<file path="config.mk">
export PLATFORM = ihp-sg13g2
export DESIGN_NAME = piso_serializer
export DESIGN_NICKNAME = d
export VERILOG_FILES = /design/src/rtl/piso_serializer.sv
export SDC_FILE = /design/constraint.sdc
export NUM_CORES = 1
export LEC_CHECK = 0
export BUFFER_PORTS_ARGS = -buffer_cell sg13g2_buf_2
export CORE_AREA = 20 20 83 86
export CTS_BUF_LIST = sg13g2_buf_4
export CTS_CLUSTER_DIAMETER = 150
export DETAILED_ROUTE_END_ITERATION = 8
export DIE_AREA = 0 0 103 106
export SETUP_SLACK_MARGIN = 0.02
export SLEW_MARGIN = 5
export SYNTH_ARGS = -nofsm -noshare
export SYNTH_HDL_FRONTEND = slang
export SYNTH_SLANG_ARGS = --single-unit
</file>
<file path="constraint.sdc">
create_clock -name clk -period 1.5 [get_ports clk]
set_clock_uncertainty 0.2 [all_clocks]
set_input_delay 0.075 -clock clk [delete_from_list [all_inputs] [get_ports clk]]
set_output_delay 0.075 -clock clk [all_outputs]
set_load 0.005 [all_outputs]
</file>
<file path="src/rtl/piso_serializer.sv">
// piso_serializer: parallel-in, serial-out front end for the serial shift chain.
// A WIDTH-bit word is accepted with a valid/ready handshake, then sent out one
// bit per clock while shift_en is high. serial_valid marks each frame bit and
// frame_last marks the final one. After each frame the block can hold off the
// next load for GAP_CYCLES idle clocks.
module piso_serializer #(
  parameter int WIDTH      = 8,
  parameter int LSB_FIRST  = 1,
  parameter int GAP_CYCLES = 0
) (
  input  logic             clk,
  input  logic             rst,
  input  logic [WIDTH-1:0] data_in,
  input  logic             load_valid,
  output logic             load_ready,
  input  logic             shift_en,
  output logic             serial_out,
  output logic             serial_valid,
  output logic             frame_last,
  output logic             busy
);

  localparam int CNT_W = (WIDTH > 1) ? $clog2(WIDTH) : 1;

  localparam logic [1:0] ST_IDLE  = 2'd0;
  localparam logic [1:0] ST_SHIFT = 2'd1;
  localparam logic [1:0] ST_GAP   = 2'd2;

  localparam logic [CNT_W-1:0] LAST_IDX = CNT_W'(WIDTH - 1);
  localparam logic [7:0]       GAP_LOAD = 8'(GAP_CYCLES);

  logic [1:0]       state;
  logic [WIDTH-1:0] shift_reg;
  logic [CNT_W-1:0] bit_cnt;
  logic [7:0]       gap_cnt;

  logic             emit_bit;
  logic [WIDTH-1:0] shift_next;

  assign load_ready = (state == ST_IDLE);
  assign busy       = (state != ST_IDLE);

  // Select the bit leaving the register and the register's zero-filled next value.
  // NOTE: every always_comb output gets a default first so no path can infer a latch.
  always_comb begin
    emit_bit   = 1'b0;
    shift_next = shift_reg;
    if (LSB_FIRST != 0) begin
      emit_bit   = shift_reg[0];
      shift_next = shift_reg >> 1;
    end else begin
      emit_bit   = shift_reg[WIDTH-1];
      shift_next = shift_reg << 1;
    end
  end

  // Control FSM, datapath and registered serial outputs.
  // NOTE: sequential state uses non-blocking assignments so every register
  // samples the pre-edge values of its neighbours.
  always_ff @(posedge clk) begin
    if (rst) begin
      state        <= ST_IDLE;
      shift_reg    <= '0;
      bit_cnt      <= '0;
      gap_cnt      <= '0;
      serial_out   <= 1'b0;
      serial_valid <= 1'b0;
      frame_last   <= 1'b0;
    end else begin
      case (state)
        ST_IDLE: begin
          serial_out   <= 1'b0;
          serial_valid <= 1'b0;
          frame_last   <= 1'b0;
          if (load_valid && load_ready) begin
            shift_reg <= data_in;
            bit_cnt   <= '0;
            state     <= ST_SHIFT;
          end
        end

        ST_SHIFT: begin
          if (shift_en) begin
            serial_out   <= emit_bit;
            shift_reg    <= shift_next;
            serial_valid <= 1'b1;
            bit_cnt      <= bit_cnt + 1'b1;
            frame_last   <= (bit_cnt == LAST_IDX);
            if (bit_cnt == LAST_IDX) begin
              if (GAP_CYCLES > 0) begin
                gap_cnt <= GAP_LOAD;
                state   <= ST_GAP;
              end else begin
                state <= ST_IDLE;
              end
            end
          end else begin
            // Stall: serial_out, shift_reg and bit_cnt hold; only the qualifiers drop.
            serial_valid <= 1'b0;
            frame_last   <= 1'b0;
          end
        end

        ST_GAP: begin
          serial_out   <= 1'b0;
          serial_valid <= 1'b0;
          frame_last   <= 1'b0;
          gap_cnt      <= gap_cnt - 8'd1;
          if (gap_cnt == 8'd1) begin
            state <= ST_IDLE;
          end
        end

        default: begin
          state <= ST_IDLE;
        end
      endcase
    end
  end

endmodule

</file>
==> flow_summary.ini, run 1 <==
[power]
power.density_nw_per_um2 = 478
leakagePower_uw = 0.129
p_total_uw = 896
ir_drop_v = 0.00457

[timing]
worst_slew_pin_slew_ps = 192
fin_tns_setup_ps = 0
fanout_violations = 0
period_minus_slack_ps = 1250
fmax_mhz = 801
setup_viol = 0
rsz0062_at_grt = false
slew_violations = 0
fin_crit_sh_pct = 83.3
timing_hold_violations_final = 0
maxSlewHeadroom_pct = 92.3
whs_ps = 5.53

[detailed_routing]
dr.first_iter.drc_count = 23
viasPerCell = 5.03
drt-total-wl_mm = 2.40
dr.pass1.iters = 4
routedWlPerCell_um = 19.1
vias = 634
drcViolationCount = 0
ant_nets = 0

[setup_path]
cpMaxStageDelayCell = buf_1
path_cells = buf_1 -> buf_1 -> inv_2 -> buf_2
cpPeakStageDelay_ps = 210
r2r-start = state[0]
crit_fanout = 8
cp_common_cell = buf_1
cp_data_required_time_ps = 1220
critical_path_class = flip-flop to output pin
crit_path_end_kind = output pin
startpoint_type = flip-flop
startpoint = state[0]
arrival_ps = 970

[synthesis]
synth_warnings = 1
seq_area_frac_synth_pct = 50.3
synth_top_area_cell = dfrbpq_1
avgSynthCellArea_um2 = 17.8
synth_top_area_share_pct = 50.3
synth_cells = 82
synth.cell_area_um2 = 1460
ys_types = 23
ys_ff_latch = 15
synthTopCellsByArea = dfrbpq_1, mux2_1, nor2_1

[worst_hold_path]
hp-start = data_in[5]
holdCritPathClass = input port to flip-flop

[clock_tree]
path_clk_slew_ps = 40
cts-resized-gates = 0
cts_tree = done
clkSinkCount = 15
cts_hold_buf = 8
clockBufferDepth = 2
root_buffer = buf_4
clkLatencyLatePin_ps = 180
cts-htree-levels = 2
post-cts-setup-buffers = 0
numCtsBuffers = 5

[global_route]
metal3_usage_pct = 5.07
grt_pass1_wl_mm = 3.92
busiest_layer = Metal2
metal2_usage_pct = 9.52
grt_max_degree = 9
gr-usage-metal4_pct = 0
grt.total_usage_pct = 3.48
antenna_found_initial = 0
first_global_vias = 647
gr-total-overflow = 0

[die]
die_x_um = 103
initial_core_util_pct = 38.7
fp.dieArea_um2 = 10900
rows = 16
die_h_um = 106
coreArea_um2 = 3770
n_tap_cell = 0
io_pins = 17

[cells_and_area]
area_delta_synth_final_pct = 28.4
diodes = 0
finalNetCount = 139
drive_gt1_share_pct = 20.6
largest_register_ffs = 8
layoutNonFillerInstCount = 126

[run_status]
outcome = complete, no violations

[placed_design]
hpwlAfterDp_mm = 1.88
io_buffers = 16
finalWeightedCongestion = 0.482
numPlacedInstances = 112

[run]
cap_violations = 0
-- layout make-up --
| class | instances | area (µm²) |
|---|---|---|
| multi-input combinational | 58 | 626 |
| clock buffer | 5 | 72.6 |
| timing repair buffer | 28 | 305 |
| inverter | 4 | 23.6 |
| clock inverter | 1 | 5.44 |
| tie | 15 | 109 |
| fill | 218 | 1900 |
| sequential | 15 | 735 |
-- cells in the mapped netlist --
master	instances
a21oi_1	4
a221oi_1	1
a22oi_1	1
and2_1	1
and3_1	1
buf_1	1
buf_4	1
buf_8	2
dfrbpq_1	15
inv_1	3
inv_2	1
mux2_1	9
mux2_2	1
nand2_1	6
nand2b_1	3
nand3_1	2
nand4_1	1
nor2_1	12
nor2b_1	7
nor3_1	5
nor3_2	3
tiehi	1
xor2_1	1
-- placed cells by master (no fill, tap or decap), drive strengths merged --
cell,Yosys,layout
tiehi,1,15
nor2b,7,7
xor2,1,1
nand2,6,6
a22oi,1,1
buf,4,25
inv,4,5
a21oi,4,4
and3,1,1
nand2b,3,3
nor3,8,8
a221oi,1,1
dlygate4sd3,0,8
dfrbpq,15,15
nand4,1,1
mux2,10,10
nor2,12,12
nand3,2,2
and2,1,1
-- power breakdown --
| group | switching [µW] | internal [µW] |
|---|---|---|
| combinational | 44.6 | 57.0 |
| clock | 91.9 | 124 |
| sequential | 8.78 | 570 |
| total | 145 | 751 |
-- worst max-delay path, delay by kind of cell (launching register included) --
family,cells,cell delay (ps)
buffers and inverters,4,610
DFF,1,190
-- worst paths after layout --
check | to | slack, ps | depth (start not counted)
hold reg to reg | serial_out | 90 | 2
setup / recovery | load_ready | 250 | 4
setup reg to reg | bit_cnt[2] | 290 | 5
hold / removal | shift_reg[5] | 6 | 4
-- layer usage --
layer | vias to the layer above | routed length [µm]
Metal1 | 361 | -
Metal2 | 262 | 1330
Metal3 | 11 | 1010
Metal4 | 0 | 57
Metal5 | - | 0
-- through the flow --
stage / utilization, % / area (µm²) / setup WS [ps]
2_1_floorplan: - / 1560 / 491
3_3_place_gp: 44.2 / 1670 / 360
3_5_place_dp: 44.2 / 1670 / 292
4_1_cts: 49.7 / 1880 / 241
5_1_grt: 49.7 / 1880 / 153
6_report: 49.7 / 1880 / 251
-- cell families after synthesis --
| family | Yosys count | synth area share [%] |
|---|---|---|
| muxes | 10 | 12.5 |
| xor gates and xnor gates | 1 | 0.994 |
| other | 1 | 0.497 |
| AOI/OAI and AO/OA | 6 | 4.22 |
| DFF | 15 | 50.3 |
| buffers and inverters | 8 | 6.34 |
| and+or+nand+nor | 41 | 25.1 |
Note: power is estimated with default switching activity, not from simulation.
==> run 2: changes to the inputs <==
==> constraint.sdc (replaced) <==
create_clock -name clk -period 1 [get_ports clk]
set_clock_uncertainty 0.2 [all_clocks]
set_input_delay 0.05 -clock clk [delete_from_list [all_inputs] [get_ports clk]]
set_output_delay 0.05 -clock clk [all_outputs]
set_load 0.005 [all_outputs]
==> run 2 against run 1 <==
Compared with the run above:
- register-to-register slack got worse by 280 ps
- highest routed layer unchanged
- die area did not move
- flip-flop and latch count did not move
==> flow_summary.ini, run 2 (synthesis gave the netlist of run 1 again) <==
[die]
fp.dieArea_um2 = 10900
rows = 16
initial_core_util_pct = 38.7
n_tap_cell = 0
die_h_um = 106
io_pins = 17
die_x_um = 103
coreArea_um2 = 3770

[clock_tree]
root_buffer = buf_4
numCtsBuffers = 5
path_clk_slew_ps = 30
clkSinkCount = 15
cts_tree = done
clockBufferDepth = 2
clkLatencyLatePin_ps = 180
cts-htree-levels = 2

[run_status]
outcome = complete, no violations

[global_route]
gr-total-overflow = 0
grt.total_usage_pct = 3.84
grt_max_degree = 8
antenna_found_initial = 0
first_global_vias = 679
grt_pass1_wl_mm = 4.30

[power]
p_total_uw = 1400
ir_drop_v = 0.00294
power.internal_uw = 1160
switching_share_pct = 17.0
leakagePower_uw = 0.119
pwr-share-comb_pct = 13.4
p_sw_uw = 238
p_clk_share_pct = 24.4
power.density_nw_per_um2 = 676
seq_power_share_pct = 62.2

[setup_path]
startpoint_type = flip-flop
cpMaxStageDelayCell = mux2_2
rrSetupSlack_ps = 10
crit_path_end_kind = flip-flop
r2r-start = state[0]
crit_fanout = 7
worst-path-buf-inv = 1
startpoint = state[0]
cp_data_required_time_ps = 850
cp_top_family = multiplexers
path_cells = mux2_2 -> buf_8 -> nor2b_1 -> nor3_1
cpPeakStageDelay_ps = 220
critical_path_class = flip-flop to flip-flop
arrival_ps = 840

[timing]
slew_violations = 0
maxSlewHeadroom_pct = 95.1
rsz0062_at_grt = true
worst_slew_pin_slew_ps = 123
period_minus_slack_ps = 985
fmax_mhz = 1020
whs_ps = 13.0
fanout_violations = 0
setup_viol = 0
timing_hold_violations_final = 0
fin_tns_setup_ps = 0
fin_crit_sh_pct = 98.5

[cells_and_area]
largest_register_ffs = 8
layout.cells.most_common = buf_2
diodes = 0
area_delta_synth_final_pct = 41.7
finalNetCount = 150
drive_gt1_share_pct = 23.0
fin_util_pct = 54.9
fillers = 214
fin_area_um2 = 2070
mostFrequentLayoutCells = buf_2, tiehi, dfrbpq_1, dlygate4sd3_1, nor2_1

[run]
cap_violations = 0

[placed_design]
placed_area_um2 = 1690
finalWeightedCongestion = 0.497
hpwlAfterDp_mm = 1.90
io_buffers = 16

[detailed_routing]
dr.pass1.iters = 4
dr.first_iter.drc_count = 22
drt-total-wl_mm = 2.72
ant_nets = 0
drcViolationCount = 0
routedWlPerCell_um = 19.6
topRoutingLayerUsed = Metal4
viasPerCell = 4.89
wl_metal2_mm = 1.59
metal4WireLength_um = 46
vias = 680
dr_wl_metal3_mm = 1.09

[worst_hold_path]
holdCritPathClass = input port to flip-flop
hp-start = load_valid
## run 2: changes by cell type in the layout (fill, tap and decap cells not counted), sizes merged
cell | before | now
inv | 5 | 7
buf | 25 | 29
dlygate4sd2 | 0 | 2
dlygate4sd3 | 8 | 13
## run 2: worst register-to-register path, stage delays in order, from the launching register on
cell	delay, ps
dfrbpq_2	200
mux2_2	220
buf_8	100
nor2b_1	70
nor3_1	70
## run 2: power by group through the flow
stage | sequential (µW) | combinational [µW] | clock, µW
floorplan | 874 | 108 | 0
finish | 871 | 187 | 341
detailed placement | 879 | 136 | 0
global placement | 878 | 133 | 0
CTS | 870 | 167 | 356
global route | 873 | 205 | 396
## run 2: final cells by class
class | instances | area (µm²) | share of cell area [%]
flip-flops and latches | 15 | 737 | 35.6
multi-input cells | 58 | 633 | 30.6
repair buffers | 39 | 479 | 23.1
tie cells | 15 | 109 | 5.26
clock buffers | 5 | 72.6 | 3.51
inverters | 4 | 23.6 | 1.14
clock inverters | 3 | 16.3 | 0.789
## run 2: through the flow
| step | cells | setup WS [ps] |
|---|---|---|
| floorplan | 96 | 8.21 |
| global placement | 115 | 44.7 |
| detailed placement | 115 | 21.2 |
| CTS | 133 | 19.0 |
| global route | 139 | -28.9 |
| finish | 139 | 14.9 |
## run 2: worst paths after layout
check                           cells after the start            to
worst min register to register                      2    serial_out
worst min-delay path                                4  shift_reg[7]
worst max register to register                      4  shift_reg[6]
worst max-delay path                                4  shift_reg[6]
## run 2: per-layer routing
metal,vias to the layer above,track usage [%]
Metal5,-,0
Metal4,0,0
Metal3,6,5.69
Metal2,286,10.4
Metal1,388,-
## run 2: repair_timing
item / CTS / global route
hold buffers: 10 / 5
setup buffers: 0 / 1
resized for setup: 2 / 6
setup endpoints to repair: 2 / 11
hold endpoints to repair: 15 / 7
pin swaps: 0 / 1
==> run 3: changes to the inputs <==
--- a/config.mk
+++ b/config.mk
@@ -11,7 +11,7 @@
 export CTS_CLUSTER_DIAMETER = 150
 export DETAILED_ROUTE_END_ITERATION = 8
 export DIE_AREA = 0 0 103 106
-export SETUP_SLACK_MARGIN = 0.02
+export SETUP_SLACK_MARGIN = 0.5
 export SLEW_MARGIN = 5
 export SYNTH_ARGS = -nofsm -noshare
 export SYNTH_HDL_FRONTEND = slang
==> run 3 against run 2 <==
Compared with the run above:
- the flow now finishes with violations (negative hold slack)
- sequential share of layout area up 3.9 points
- register-to-register slack better by 20 ps
- flip-flop and latch count is the same
- global-route usage shrank 0.13 points
- routed wire length decreased by 7.9%
- sequential power about the same
- largest power group unchanged
==> flow_summary.ini, run 3 (synthesis gave the netlist of run 1 again) <==
[setup_path]
cpMaxStageDelayCell = dfrbpq_2
worst-path-buf-inv = 1
path_cells = mux2_2 -> buf_8 -> nor2b_1 -> nor3_2
startpoint_type = flip-flop
startpoint = state[0]
crit_path_end_kind = flip-flop
crit_fanout = 8
r2r-start = state[0]
critical_path_class = flip-flop to flip-flop
cpPeakStageDelay_ps = 200
arrival_ps = 820
cp_top_family = flip-flops
cp_data_required_time_ps = 860

[timing]
fin_tns_setup_ps = 0
fanout_violations = 0
worst_slew_pin_slew_ps = 121
fmax_mhz = 1040
rsz0062_at_grt = true
period_minus_slack_ps = 966
timing_hold_violations_final = 15
fin_crit_sh_pct = 96.6
maxSlewHeadroom_pct = 95.2
whs_ps = -172
layout_setup_ws_ps = 33.9
setup_viol = 0
slew_violations = 0

[die]
initial_core_util_pct = 38.7
rows = 16
coreArea_um2 = 3770
die_x_um = 103
die_h_um = 106
fp.dieArea_um2 = 10900
n_tap_cell = 0
io_pins = 17

[worst_hold_path]
holdCritPathClass = input port to flip-flop
hp-start = rst

[clock_tree]
numCtsBuffers = 5
clockBufferDepth = 2
cts_tree = done
cts-htree-levels = 2
clkSinkCount = 15
clkLatencyLatePin_ps = 180
path_clk_slew_ps = 40
root_buffer = buf_4

[placed_design]
hpwlAfterDp_mm = 1.90
preCtsSetupSlack_ps = -3.83
io_buffers = 16
placed_area_um2 = 1710
finalWeightedCongestion = 0.501

[detailed_routing]
dr.first_iter.drc_count = 19
dr.pass1.iters = 3
drt-total-wl_mm = 2.51
drcViolationCount = 0
ant_nets = 0
routedWlPerCell_um = 19.9
vias = 632
viasPerCell = 5.02

[run]
cap_violations = 0

[global_route]
antenna_found_initial = 0
gr-total-overflow = 0
first_global_vias = 696
grt_pass1_wl_mm = 4.15
grt_max_degree = 9
grt.total_usage_pct = 3.71

[run_status]
violations = negative hold slack
outcome = finished, violations left

[cells_and_area]
area_delta_synth_final_pct = 28.1
largest_register_ffs = 8
diodes = 0
fin_area_um2 = 1870
drive_gt1_share_pct = 30.2
finalNetCount = 137
layout.cells.most_common = buf_2
fillers = 240
mostFrequentLayoutCells = buf_2, tiehi, dfrbpq_1, nor2_1, mux2_1

[power]
ir_drop_v = 0.00393
power.density_nw_per_um2 = 734
leakagePower_uw = 0.124
[run 3: changes by cell type in the layout (fill, tap and decap cells not counted), sizes merged]
| cell | before | now |
|---|---|---|
| buf | 29 | 31 |
| dlygate4sd3 | 13 | 0 |
| dlygate4sd2 | 2 | 0 |
[run 3: per-layer routing]
metal	part of all wire, %	vias to the layer above	GRT usage [%]	routed length, µm
Metal1	-	357	-	-
Metal2	58	271	9.75	1460
Metal3	41	4	5.69	1020
Metal4	0.84	0	0	21
Metal5	0	-	0	0
[run 3: layout make-up]
class / instances / area [µm²] / area share, %
clock buffer: 5 / 72.6 / 3.88
clock inverter: 3 / 16.3 / 0.873
inverter: 4 / 27.2 / 1.45
multi-input combinational: 58 / 651 / 34.8
sequential: 15 / 738 / 39.5
tie: 15 / 109 / 5.82
timing repair buffer: 26 / 256 / 13.7
[run 3: path summary, 6_finish.rpt]
path	endpoint	slack, ps	cells after the start
worst max-delay path	shift_reg[4]	30	4
worst min-delay path	bit_cnt[2]	-170	2
worst min register to register	serial_out	110	2
worst max register to register	shift_reg[4]	30	4
[run 3: power by group]
group / internal (µW) / switching [µW] / total, µW
clock network: 192 / 149 / 341
registers: 857 / 14.3 / 871
logic: 88.0 / 72.2 / 160
[run 3: timing repair]
| item | CTS | global route |
|---|---|---|
| endpoints found under the hold margin | 15 | 15 |
| pin swaps | 1 | 2 |
| endpoints found under the setup margin | 20 | 20 |
| setup buffers | 3 | 1 |
| gates resized for setup | 3 | 8 |
[run 3: through the flow]
stage               cells  power (µW)  util (%)
global placement      114        1020      45.2
finish                126        1370      49.6
floorplan              96         983         -
detailed placement    114        1020      45.2
CTS                   125        1380      48.6
global route          126        1440      49.6
